==> config.mk <==
export PLATFORM = ihp-sg13g2
export DESIGN_NAME = mem_access_arbiter
export DESIGN_NICKNAME = d
export VERILOG_FILES = /design/src/rtl/mem_access_arbiter.sv
export SDC_FILE = /design/constraint.sdc
export NUM_CORES = 1
export LEC_CHECK = 0
export BUFFER_PORTS_ARGS = -buffer_cell sg13g2_buf_4
export CORE_MARGIN = 24
export CORE_UTILIZATION = 40
export DETAILED_ROUTE_END_ITERATION = 16
export GPL_TIMING_DRIVEN = 1
export PLACE_DENSITY = 0.65
export SYNTH_ARGS = -nofsm -noshare
export SYNTH_HDL_FRONTEND = slang
export SYNTH_SLANG_ARGS = --single-unit
export TNS_END_PERCENT = 5
==> constraint.sdc <==
create_clock -name clk -period 2.1 [get_ports clk]
set_input_delay 0.21 -clock clk [delete_from_list [all_inputs] [get_ports clk]]
set_output_delay 0.21 -clock clk [all_outputs]
set_load 0.02 [all_outputs]
==> src/rtl/mem_access_arbiter.sv <==
// RAM transaction sequencer and fetch/data arbiter for the microprogrammed ARM datapath.
// Optional define ROUND_ROBIN_EN replaces fixed data priority with alternating grants on contention.
module mem_access_arbiter #(
   parameter int unsigned ADDR_W      = 9,
   parameter int unsigned WAIT_CYCLES = 2
) (
   input  logic              clk,
   input  logic              reset,
   input  logic              if_req,
   input  logic [ADDR_W-1:0] if_addr,
   output logic [31:0]       if_rdata,
   output logic              if_moc,
   input  logic              du_req,
   input  logic              du_rw,
   input  logic [1:0]        du_size,
   input  logic [ADDR_W-1:0] du_addr,
   input  logic [31:0]       du_wdata,
   output logic [31:0]       du_rdata,
   output logic              du_moc,
   output logic              du_err,
   output logic              mem_en,
   output logic              mem_rw,
   output logic [ADDR_W-1:0] mem_addr,
   output logic [3:0]        mem_be,
   output logic [31:0]       mem_wdata,
   input  logic [31:0]       mem_rdata
);

   typedef enum logic [1:0] {IDLE, ACCESS, RESP} state_t;

   state_t            state;
   logic [3:0]        cnt;
   logic              gnt_du;
   logic              lat_rw;
   logic [1:0]        lat_size;
   logic [1:0]        lat_off;
   logic              pick_du;
   logic              du_bad;
   logic [3:0]        du_be;
   logic [31:0]       du_wrep;
   logic [31:0]       du_rd;
   logic [ADDR_W-1:0] addr_mask;

   assign addr_mask = ~ADDR_W'(3);

`ifdef ROUND_ROBIN_EN
   logic last_du;
   // On contention the port that did not win last time is granted.
   assign pick_du = du_req & (~if_req | ~last_du);
`else
   assign pick_du = du_req;
`endif

   always_comb begin
      du_bad  = 1'b0;
      du_be   = 4'b1111;
      du_wrep = du_wdata;
      case (du_size)
         2'b00: begin
            du_be   = 4'b1000 >> du_addr[1:0];
            du_wrep = {4{du_wdata[7:0]}};
         end
         2'b01: begin
            du_bad  = du_addr[0];
            du_be   = du_addr[1] ? 4'b0011 : 4'b1100;
            du_wrep = {2{du_wdata[15:0]}};
         end
         2'b10:   du_bad = |du_addr[1:0];
         default: du_bad = 1'b1;
      endcase
   end

   // Big-endian lane extraction: offset 0 lives in the top byte.
   always_comb begin
      du_rd = mem_rdata;
      case (lat_size)
         2'b00:   du_rd = {24'h0, mem_rdata[{~lat_off, 3'b000} +: 8]};
         2'b01:   du_rd = {16'h0, lat_off[1] ? mem_rdata[15:0] : mem_rdata[31:16]};
         default: du_rd = mem_rdata;
      endcase
   end

   always_ff @(posedge clk or negedge reset) begin
      if (!reset) begin
         state     <= IDLE;
         cnt       <= '0;
         gnt_du    <= 1'b0;
         lat_rw    <= 1'b0;
         lat_size  <= '0;
         lat_off   <= '0;
         if_rdata  <= '0;
         if_moc    <= 1'b0;
         du_rdata  <= '0;
         du_moc    <= 1'b0;
         du_err    <= 1'b0;
         mem_en    <= 1'b0;
         mem_rw    <= 1'b0;
         mem_addr  <= '0;
         mem_be    <= '0;
         mem_wdata <= '0;
`ifdef ROUND_ROBIN_EN
         last_du   <= 1'b0;
`endif
      end else begin
         if_moc <= 1'b0;
         du_moc <= 1'b0;
         du_err <= 1'b0;
         case (state)
            IDLE: begin
               if (du_req || if_req) begin
                  gnt_du <= pick_du;
`ifdef ROUND_ROBIN_EN
                  last_du <= pick_du;
`endif
                  if (pick_du) begin
                     lat_rw   <= du_rw;
                     lat_size <= du_size;
                     lat_off  <= du_addr[1:0];
                     if (du_bad) begin
                        du_moc <= 1'b1;
                        du_err <= 1'b1;
                        state  <= RESP;
                     end else begin
                        mem_en    <= 1'b1;
                        mem_rw    <= du_rw;
                        mem_addr  <= du_addr & addr_mask;
                        mem_be    <= du_be;
                        mem_wdata <= du_wrep;
                        cnt       <= 4'(WAIT_CYCLES - 1);
                        state     <= ACCESS;
                     end
                  end else begin
                     lat_rw    <= 1'b1;
                     mem_en    <= 1'b1;
                     mem_rw    <= 1'b1;
                     mem_addr  <= if_addr & addr_mask;
                     mem_be    <= 4'b1111;
                     mem_wdata <= '0;
                     cnt       <= 4'(WAIT_CYCLES - 1);
                     state     <= ACCESS;
                  end
               end
            end
            ACCESS: begin
               if (cnt == '0) begin
                  mem_en <= 1'b0;
                  if (gnt_du) begin
                     du_moc <= 1'b1;
                     if (lat_rw) du_rdata <= du_rd;
                  end else begin
                     if_moc   <= 1'b1;
                     if_rdata <= mem_rdata;
                  end
                  state <= RESP;
               end else begin
                  cnt <= cnt - 4'd1;
               end
            end
            default: state <= IDLE;
         endcase
      end
   end

endmodule

==> results of run 1 <==
[worst max path at each step]
stage / from / endpoint / cells past startpoint / slack (ns)
after CTS: state[0] / du_rdata[13] / 4 / 0.65
after global placement: du_size[1] / mem_wdata[3] / 8 / 0.66
after detailed placement: du_size[1] / mem_wdata[4] / 8 / 0.59
after floorplan: cnt[0] / if_rdata[0] / 6 / 1.06
final: state[0] / mem_wdata[14] / 6 / 0.66
after global routing: state[0] / mem_wdata[4] / 6 / 0.49
[registers in the layout (all words and copies together), names as in the netlist]
name	cells
du_rdata	32
if_rdata	32
mem_wdata	32
mem_addr	7
cnt	4
mem_be	4
lat_off	2
lat_size	2
state	2
du_err	1
du_moc	1
gnt_du	1
if_moc	1
lat_rw	1
mem_en	1
mem_rw	1
[cell usage in the layout (no fill, tap or decap)]
master	Yosys	layout
a21o_1	15	15
a21oi_1	16	16
a22oi_1	16	16
and2_1	15	15
and4_2	1	1
buf_1	15	65
buf_16	3	16
buf_2	9	2
buf_4	15	198
buf_8	3	33
dfrbpq_1	124	124
inv_1	41	45
mux2_1	87	87
nand2_1	30	30
nand2_2	2	2
nand2b_1	13	13
nand3_1	21	21
nand3b_1	9	9
nand4_1	12	12
nor2_1	6	6
nor2_2	3	3
nor2b_1	8	8
nor3_1	1	1
nor4_2	1	1
o21ai_1	82	82
or2_1	1	1
or3_2	4	4
tielo	1	2
[worst reg2reg max path: stages (launching register included)]
cell	delay, ns
dfrbpq_1	0.20
nor2_2	0.17
o21ai_1	0.24
nor2_2	0.14
buf_1	0.23
buf_1	0.24
o21ai_1	0.10
[cells by family (layout without fill, tap and decap cells)]
logic type | count (synthesis) | count (layout) | share of synthesized area (%)
buf+inv | 88 | 359 | 7.90
mux | 87 | 87 | 14.4
flops | 124 | 124 | 55.4
simple gates | 127 | 127 | 10.9
other cells | 1 | 2 | 0.0661
compound gates | 129 | 129 | 11.4
[metal layers]
metal   vias up  wire (µm)  GRT usage (%)
Metal1     2561          -              -
Metal2     2276      13000           18.3
Metal3       71      14200           14.5
Metal4        0        425              0
Metal5        -          0              0
[where the power goes]
part           switching [mW]  total, mW  internal (mW)
Sequential              0.444       5.16           4.72
Combinational            1.79       3.60           1.81
Clock                   0.872       3.13           2.26
[cell type report]
cell class	instances	area, µm²	area share, %
flip-flops and latches	124	6070	39.9
multi-input cells	343	4020	26.4
repair buffers	265	3360	22.1
clock buffers	49	1500	9.88
inverters	41	223	1.47
clock inverters	4	21.8	0.143
tie cells	2	14.5	0.0953
==> summary.txt, run 1 <==
Via density -> 5.93
Setup Fix Bufs, Post-CTS -> 0
CTS Hold Bufs -> 0
Well Taps -> 0
Total gr overflow -> 0
Pleak -> 874 nW
Number of diodes -> 0
Type of the worst setup path -> reg2reg
Synth warn -> 1
Register area share after synthesis -> 55.4%
CTS resizes -> 0
First-pass GRT wire length -> 40900 µm
Fill count -> 1385
Initial core utilization -> 40.8%
Final core utilization -> 56.6%
Synth cell count leaders -> dfrbpq_1 (124), mux2_1 (87), o21ai_1 (82)
Area grow syn2layout -> 38.8%
Vias -> 4908
Total Neg Setup Slack -> 0 ns
Post-Place Worst Slack -> 0.588 ns
Number of top-level pins -> 203
Fin cells -> 828
Crit path cell chain -> nor2_2 > o21ai_1 > nor2_2 > buf_1 > buf_1 > o21ai_1
CP endpoint kind -> register
Post-DP HPWL -> 22600 µm
Netlist cell types -> 29
Worst-path fanout max -> 8
Vias in the first global route -> 5358
Hold-critical path depth -> 3
Avg WL per Cell -> 33.4 µm
Worst Skew -> 0.0108 ns
Top FF cell, synth -> dfrbpq_1
Mapped Cells -> 556
CP delay by family, top -> buffers and inverters
Routability cong. -> 0.612
Final period utilization -> 68.7%
Max-slew violations -> 0
RR Startpoint -> state[0]
Clock buffer count from CTS -> 49
Failing checks -> max-fanout violations
Initial antenna violation count -> 0
CTS H-tree depth -> 5
Reg-to-Reg End -> mem_wdata[14]
ANT nets after route -> 0
Peak Freq -> 693 MHz
Count leader, synth -> dfrbpq_1
Critical path's largest stage delay -> 0.24 ns
Post-Syn Area -> 11000 µm²
R2R cell count -> 6
DIE WIDTH -> 214 µm
Worst skew pair latency -> 0.37 ns
CTS tree -> done
Flop2flop setup slack -> 0.66 ns
VDD IR max -> 11000 µV
Full die area -> 45600 µm²
Clock sinks -> 124
Core box area -> 26900 µm²
Area after DPL -> 13700 µm²
Max Cap Violations -> 0
Drt first pass iters -> 4
Setup WS post-layout -> 0.657 ns
Number of remaining DRC errors -> 0
Dpl cells -> 775
Die height -> 214 µm
Pwr Density -> 781 nW/µm²
Fin. Hold Viols -> 0
RSZ-0062 raised after global routing -> no
I/O Buffers -> 198
Area contributors post-synth -> dfrbpq_1 (55%), mux2_1 (14%), o21ai_1 (6.8%)
Master of the slowest instance on the critical path -> o21ai_1
Relative slew margins -> 80.3%
WP data arrival -> 1.68 ns
Worst Path Required -> 2.34 ns
Worst Setup Start Kind -> register
Top cell type's share of synthesized area -> 55.4%
Fraction of layout cells with a size suffix above 1 -> 31.4%
Post-synth top area cell -> dfrbpq_1
Clock-pin slew on the worst setup and hold paths -> 0.02 ns
Crit path time final -> 1.44 ns
Buffers & Inverters on Critical Path -> 2
Final setup violation count -> 0
Drt total wl -> 27600 µm
Pins over their fanout limit -> 1
Mapped Avg Cell Area -> 19.7 µm²
HP Class -> in2reg
Pin count of the biggest net entering global routing -> 17
Worst Hold End -> du_rdata[18]
Clk root buf -> buf_8
Synthesized flop and latch total -> 124
Row Count -> 43
Fin nets -> 915
Worst hold start -> mem_rdata[18]
Hold slack -> 0.0295 ns
Worst-Margin Slew -> 0.494 ns
Outcome -> finished with violations
GRT Total Usage -> 8.14%
Fin area -> 15200 µm²
CTS max path bufs -> 3
Iter 0 DRT Violations -> 268
PnR Total Power -> 11.9 mW
(Power assumes the default switching activity.)
==> run 2, diff against run 1 <==
--- a/config.mk
+++ b/config.mk
@@ -10,7 +10,7 @@
 export CORE_UTILIZATION = 40
 export DETAILED_ROUTE_END_ITERATION = 16
 export GPL_TIMING_DRIVEN = 1
-export PLACE_DENSITY = 0.65
+export PLACE_DENSITY = 0.68
 export SYNTH_ARGS = -nofsm -noshare
 export SYNTH_HDL_FRONTEND = slang
 export SYNTH_SLANG_ARGS = --single-unit
==> constraint.sdc (replaced) <==
create_clock -name clk -period 1.3 [get_ports clk]
set_input_delay 0.13 -clock clk [delete_from_list [all_inputs] [get_ports clk]]
set_output_delay 0.13 -clock clk [all_outputs]
set_load 0.02 [all_outputs]
==> run 2 against run 1 <==
The run still ends with max-fanout violations unresolved. Count of clock-buffer cells in the layout stayed put. Power rose by 64%. Maximum frequency is 14% higher. Critical path type unchanged. Largest power group unchanged. Highest routed layer unchanged.
==> summary.txt, run 2 (same netlist as run 1, synthesis figures left out) <==
Worst-Margin Slew -> 0.294 ns (-0.200 ns)
Final period utilization -> 97.2% (+28 points)
Pin count of the biggest net entering global routing -> 17 (unchanged)
Total gr overflow -> 0 (unchanged)
Row Count -> 43 (unchanged)
Avg WL per Cell -> 32.5 µm (-2.7%)
CTS max path bufs -> 3 (unchanged)
Failing checks -> max-fanout violations
Worst skew pair latency -> 0.37 ns (about the same)
Initial antenna violation count -> 0 (unchanged)
Via density -> 5.83 (-1.7%)
Clock power share -> 26.1% (-0.2 points)
Fraction of layout cells with a size suffix above 1 -> 31.1% (-0.35 points)
Number of top-level pins -> 203 (unchanged)
Clock-pin slew on the worst setup and hold paths -> 0.02 ns (about the same)
CTS tree -> done
Worst Skew -> 0.0103 ns (-0.000503 ns)
Power Internal -> 14.4 mW (+64%)
Initial core utilization -> 40.8% (unchanged)
GRT Total Usage -> 8.45% (+0.32 points)
Vias -> 5198 (+5.9%)
Comb pwr share -> 31.2% (+1.0 points)
Drt total wl -> 29000 µm (+4.9%)
Die height -> 214 µm (unchanged)
Top Registers -> du_rdata: 32 flops, if_rdata: 32 flops, mem_wdata: 32 flops
Area grow syn2layout -> 47.8%
Psw -> 5.18 mW (+67%)
Fin nets -> 979 (+7.0%)
Relative slew margins -> 88.3% (+8.0 points)
Vias in the first global route -> 5596 (+4.4%)
Iter 0 DRT Violations -> 245 (-8.6%)
Seq pwr share -> 42.7% (-0.7 points)
Hold slack -> 0.0305 ns (+0.00100 ns)
Metal4 wire len -> 285 µm (-33%)
Master of the slowest instance on the critical path -> dfrbpq_2
CTS H-tree depth -> 5 (unchanged)
Number of diodes -> 0 (unchanged)
Crit path time final -> 1.26 ns (-0.179 ns)
First-pass GRT wire length -> 42400 µm (+3.8%)
WP data arrival -> 1.51 ns (-0.17 ns)
Switching Fraction -> 26.5% (+0.35 points)
Clock buffer count from CTS -> 49 (unchanged)
RSZ-0062 raised after global routing -> yes
PnR Total Power -> 19.6 mW (+64%)
Final setup violation count -> 0 (unchanged)
Max Cap Violations -> 0 (unchanged)
Post-DP HPWL -> 22800 µm (+0.86%)
Clock sinks -> 124 (unchanged)
Worst Setup Start Kind -> register
Crit path cell chain -> nor4_2 > buf_1 > nand2_2 > nor2_2 > buf_8 > buf_1 > buf_1 > mux2_1
Worst-path fanout max -> 6 (-2)
Core box area -> 26900 µm² (unchanged)
ANT nets after route -> 0 (unchanged)
Routed wl Metal3 -> 14400 µm (+1.3%)
VDD IR max -> 12300 µV (+12%)
Most frequent cells in the layout -> buf_4 (200), dfrbpq_1 (122), mux2_1 (87), o21ai_1 (82), buf_1 (67)
I/O Buffers -> 198 (unchanged)
Outcome -> finished with violations
Type of the worst setup path -> reg2reg
Full die area -> 45600 µm² (unchanged)
CP endpoint kind -> register
Pleak -> 834 nW (-4.6%)
Fin. Hold Viols -> 0 (unchanged)
Pins over their fanout limit -> 1 (unchanged)
Max-slew violations -> 0 (unchanged)
Drt first pass iters -> 4 (unchanged)
Well Taps -> 0 (unchanged)
HP Class -> in2reg
Routability cong. -> 0.603 (-1.5%)
Clk root buf -> buf_8
Most numerous cell on the critical path -> buf_1
Number of remaining DRC errors -> 0 (unchanged)
Pwr Density -> 1210 nW/µm² (+54%)
Commonest non-fill, non-tap cell in the layout -> buf_4
Peak Freq -> 792 MHz (+14%)
Critical path's largest stage delay -> 0.19 ns (-0.05 ns)
Worst Path Required -> 1.55 ns (-0.79 ns)
DIE WIDTH -> 214 µm (unchanged)
Metal2 wire length -> 14300 µm (+10%)
==> run 2: final cells by class <==
class | count | area (µm²)
clock buffers | 49 | 1500
clock inverters | 4 | 21.8
fillers | 1326 | 10700
inverters | 41 | 223
multi-input cells | 343 | 4020
flip-flops and latches | 124 | 6080
tie cells | 2 | 14.5
repair buffers | 329 | 4350
==> run 2: power groups by stage <==
| stage | Sequential [mW] | Combinational (mW) | Clock, mW |
|---|---|---|---|
| floorplan | 9.05 | 2.41 | 0 |
| global placement | 8.32 | 5.92 | 0 |
| detailed placement | 8.37 | 6.01 | 0 |
| CTS | 8.36 | 6.11 | 5.11 |
| global route | 8.51 | 6.57 | 5.34 |
| finish | 8.35 | 6.10 | 5.10 |
==> run 2: routing by layer <==
metal | GRT usage, % | share of wire (%) | vias to the layer above
Metal4 | 0 | 0.98 | 0
Metal1 | - | - | 2698
Metal3 | 14.9 | 50 | 71
Metal5 | 0 | 0 | -
Metal2 | 19.3 | 49 | 2429
==> run 2: path summary, 6_finish.rpt <==
| check | slack, ns | end | startpoint | cells after the start |
|---|---|---|---|---|
| min in group asynchronous | 0.38 | mem_wdata[0] | reset | 2 |
| max reg2reg | 0.04 | if_rdata[25] | cnt[2] | 8 |
| max | 0.04 | if_rdata[25] | cnt[2] | 8 |
| max in group asynchronous | 0.47 | mem_addr[2] | reset | 4 |
| min reg2reg | 0.28 | du_rdata[27] | du_rdata[27] | 2 |
| min | 0.03 | mem_wdata[31] | du_wdata[31] | 4 |
==> run 2: what timing repair did <==
item                       4_1_cts  5_1_grt
resized for setup                0        3
hold endpoints to repair        72        0
hold buffers                    47        0
pin swaps                        1        2
setup buffers                    0        9
setup endpoints to repair        2       24
==> run 2: metrics by stage <==
stage | cells | area, µm² | setup slack [ns] | util [%] | setup TNS [ns]
2_1_floorplan | 557 | 11000 | 0.260 | - | 0
3_3_place_gp | 783 | 13900 | 0.0669 | 51.5 | 0
3_5_place_dp | 783 | 13900 | 0.0138 | 51.5 | 0
4_1_cts | 883 | 16100 | 0.00355 | 60.0 | 0
5_1_grt | 892 | 16200 | -0.0464 | 60.2 | -0.144
6_report | 892 | 16200 | 0.0368 | 60.2 | 0
==> run 2: critical path: cells and delay by family, from the launching register on <==
| family | cells | cell delay (ns) |
|---|---|---|
| multiplexers | 1 | 0.16 |
| AND/OR/NAND/NOR | 3 | 0.38 |
| buffers and inverters | 4 | 0.42 |
| flip-flops | 1 | 0.19 |
==> run 3, diff against run 2 <==
--- a/config.mk
+++ b/config.mk
@@ -10,7 +10,7 @@
 export CORE_UTILIZATION = 40
 export DETAILED_ROUTE_END_ITERATION = 16
 export GPL_TIMING_DRIVEN = 1
-export PLACE_DENSITY = 0.68
+export PLACE_DENSITY = 0.65
 export SYNTH_ARGS = -nofsm -noshare
 export SYNTH_HDL_FRONTEND = slang
 export SYNTH_SLANG_ARGS = --single-unit
==> constraint.sdc (replaced) <==
create_clock -name clk -period 1.18 [get_ports clk]
set_input_delay 0.118 -clock clk [delete_from_list [all_inputs] [get_ports clk]]
set_output_delay 0.118 -clock clk [all_outputs]
set_load 0.1 [all_outputs]
==> run 3 against run 2 <==
The flow still finishes with violations (max-fanout violations). Clock power up 9.8%. Die area did not move. Sequential power increased by 11%. Sequential share of layout area shrank 0.63 points. Critical path depth shrank 2. Utilization rose by 1.0 points. Global-route usage hardly changed. Register-to-register slack got worse by 0.02 ns. Combinational power rose by 98%. Largest power group is now combinational cells.
==> summary.txt, run 3 (same netlist as run 1, synthesis figures left out) <==
Switching Fraction -> 40.0% (+14 points)
Peak Freq -> 861 MHz (+8.7%)
Pin count of the biggest net entering global routing -> 17 (unchanged)
HP Class -> in2reg
Number of diodes -> 0 (unchanged)
Row Count -> 43 (unchanged)
WP data arrival -> 1.41 ns (-0.10 ns)
Worst-path fanout max -> 6 (unchanged)
Initial core utilization -> 40.8% (unchanged)
Drt total wl -> 29000 µm (about the same)
Worst skew pair latency -> 0.38 ns (about the same)
Worst Skew -> 0.0194 ns (+0.00905 ns)
Type of the worst setup path -> reg2reg
Max-slew violations -> 0 (unchanged)
Vias -> 5201 (+0.058%)
Critical path's largest stage delay -> 0.24 ns (+0.05 ns)
Post-Place Worst Slack -> -0.00250 ns (-0.0163 ns)
Full die area -> 45600 µm² (unchanged)
Core box area -> 26900 µm² (unchanged)
Clock power share -> 20.7% (-5.4 points)
Clock buffer count from CTS -> 49 (unchanged)
Worst-Margin Slew -> 0.301 ns (+0.00731 ns)
Top Registers -> du_rdata: 32 flops, if_rdata: 32 flops, mem_wdata: 32 flops
Most frequent cells in the layout -> buf_4 (204), dfrbpq_1 (121), mux2_1 (87), o21ai_1 (82), buf_1 (64)
Fin area -> 16500 µm² (+1.7%)
Multi-input gate area -> 4030 µm² (about the same)
Fin cells -> 901 (+1.0%)
Final period utilization -> 98.5% (+1.3 points)
Fraction of layout cells with a size suffix above 1 -> 32.5% (+1.5 points)
Psw -> 10.8 mW (+110%)
ANT nets after route -> 0 (unchanged)
Failing checks -> max-fanout violations
Seq pwr share -> 34.3% (-8.4 points)
DIE WIDTH -> 214 µm (unchanged)
Crit path cell chain -> nor4_2 > buf_1 > and4_2 > buf_2 > nand3_1 > o21ai_1
Worst Path Required -> 1.42 ns (-0.13 ns)
First-pass GRT wire length -> 42600 µm (+0.42%)
VDD IR max -> 27400 µV (+120%)
CP endpoint kind -> register
I/O Buffers -> 198 (unchanged)
Drt first pass iters -> 4 (unchanged)
Power Internal -> 16.2 mW (+13%)
Pwr Density -> 1640 nW/µm² (+36%)
FF+latch area -> 6080 µm² (about the same)
Fill count -> 1302 (-1.8%)
Setup WS post-layout -> 0.0182 ns (-0.0185 ns)
Master of the slowest instance on the critical path -> and4_2
Max Cap Violations -> 0 (unchanged)
Number of top-level pins -> 203 (unchanged)
Dpl cells -> 794 (+1.4%)
Clock sinks -> 124 (unchanged)
GRT Total Usage -> 8.48% (+0.032 points)
Commonest non-fill, non-tap cell in the layout -> buf_4
RSZ-0062 raised after global routing -> yes
Relative slew margins -> 88.0% (-0.29 points)
Worst Setup Start Kind -> register
Comb pwr share -> 45.0% (+14 points)
Clk root buf -> buf_8
Initial antenna violation count -> 0 (unchanged)
Outcome -> finished with violations
CTS H-tree depth -> 5 (unchanged)
Vias in the first global route -> 5602 (+0.11%)
Pins over their fanout limit -> 1 (unchanged)
Post-DP HPWL -> 22800 µm (-0.25%)
Die height -> 214 µm (unchanged)
Area after DPL -> 14100 µm² (+1.5%)
Number of remaining DRC errors -> 0 (unchanged)
Crit path time final -> 1.16 ns (-0.101 ns)
Area grow syn2layout -> 50.3%
Fin. Hold Viols -> 0 (unchanged)
CTS max path bufs -> 3 (unchanged)
Clock-pin slew on the worst setup and hold paths -> 0.02 ns (about the same)
Via density -> 5.77 (-0.94%)
Final setup violation count -> 0 (unchanged)
Well Taps -> 0 (unchanged)
CTS tree -> done
Routability cong. -> 0.612 (+1.4%)
Iter 0 DRT Violations -> 182 (-26%)
Avg WL per Cell -> 32.2 µm (-0.95%)
Fin nets -> 988 (+0.92%)
Total gr overflow -> 0 (unchanged)
Pleak -> 826 nW (-0.95%)
==> run 3: cell types whose count changed in the layout (fill, tap and decap cells not counted), sizes merged <==
cell	before	now
dlygate4sd3	47	45
buf	331	342
==> run 3: through the flow <==
stage / hold slack (ns) / util [%] / power, mW / TNS (ns)
after floorplan: 0.215 / - / 17.7 / 0
after global routing: 0.0298 / 61.3 / 28.0 / -0.583
after CTS: 0.0102 / 60.7 / 26.9 / 0
final: 0.0298 / 61.3 / 27.0 / 0
after detailed placement: 0.280 / 52.2 / 21.2 / -0.00250
after global placement: 0.276 / 52.2 / 21.0 / 0
==> run 3: worst max-delay path, delay by kind of cell, from the launching register on <==
kind            cells  cell delay, ns
flops               1            0.20
buf+inv             2            0.24
compound gates      1            0.06
simple gates        3            0.55
==> run 3: final cells by class <==
cell class	instances	share of cell area [%]
clock buffers	49	9.12
repair buffers	338	28.0
tie cells	2	0.0880
inverters	41	1.35
clock inverters	4	0.132
flip-flops and latches	124	36.9
multi-input cells	343	24.4
==> run 3: final timing paths <==
check | start | end | slack [ns] | cells after the start
max | cnt[0] | du_rdata[23] | 0.02 | 6
min | du_wdata[31] | mem_wdata[31] | 0.03 | 4
max reg2reg | cnt[0] | du_rdata[23] | 0.02 | 6
min reg2reg | du_rdata[6] | du_rdata[6] | 0.28 | 2
max in group asynchronous | reset | du_err | 0.32 | 4
min in group asynchronous | reset | du_rdata[13] | 0.36 | 2
==> run 3: what timing repair did <==
action,CTS,global route
resized for setup,1,13
setup buffers,2,7
endpoints found under the setup margin,3,51
hold endpoints to repair,71,0
pin swaps,2,4
hold buffers,45,0
==> run 3: routing by layer <==
metal	vias to the layer above	GRT usage [%]	wire, µm	part of all wire (%)
Metal1	2715	-	-	-
Metal2	2407	20.1	14800	51
Metal4	4	0	291	1.0
Metal5	-	0	21	0.072
Metal3	75	14.5	13900	48
==> run 3: power groups by stage <==
stage / Sequential [mW] / Combinational [mW] / Clock (mW)
CTS: 9.25 / 12.1 / 5.64
finish: 9.24 / 12.1 / 5.60
floorplan: 15.0 / 2.69 / 0
global placement: 9.20 / 11.8 / 0
global route: 9.42 / 12.7 / 5.88
detailed placement: 9.25 / 11.9 / 0
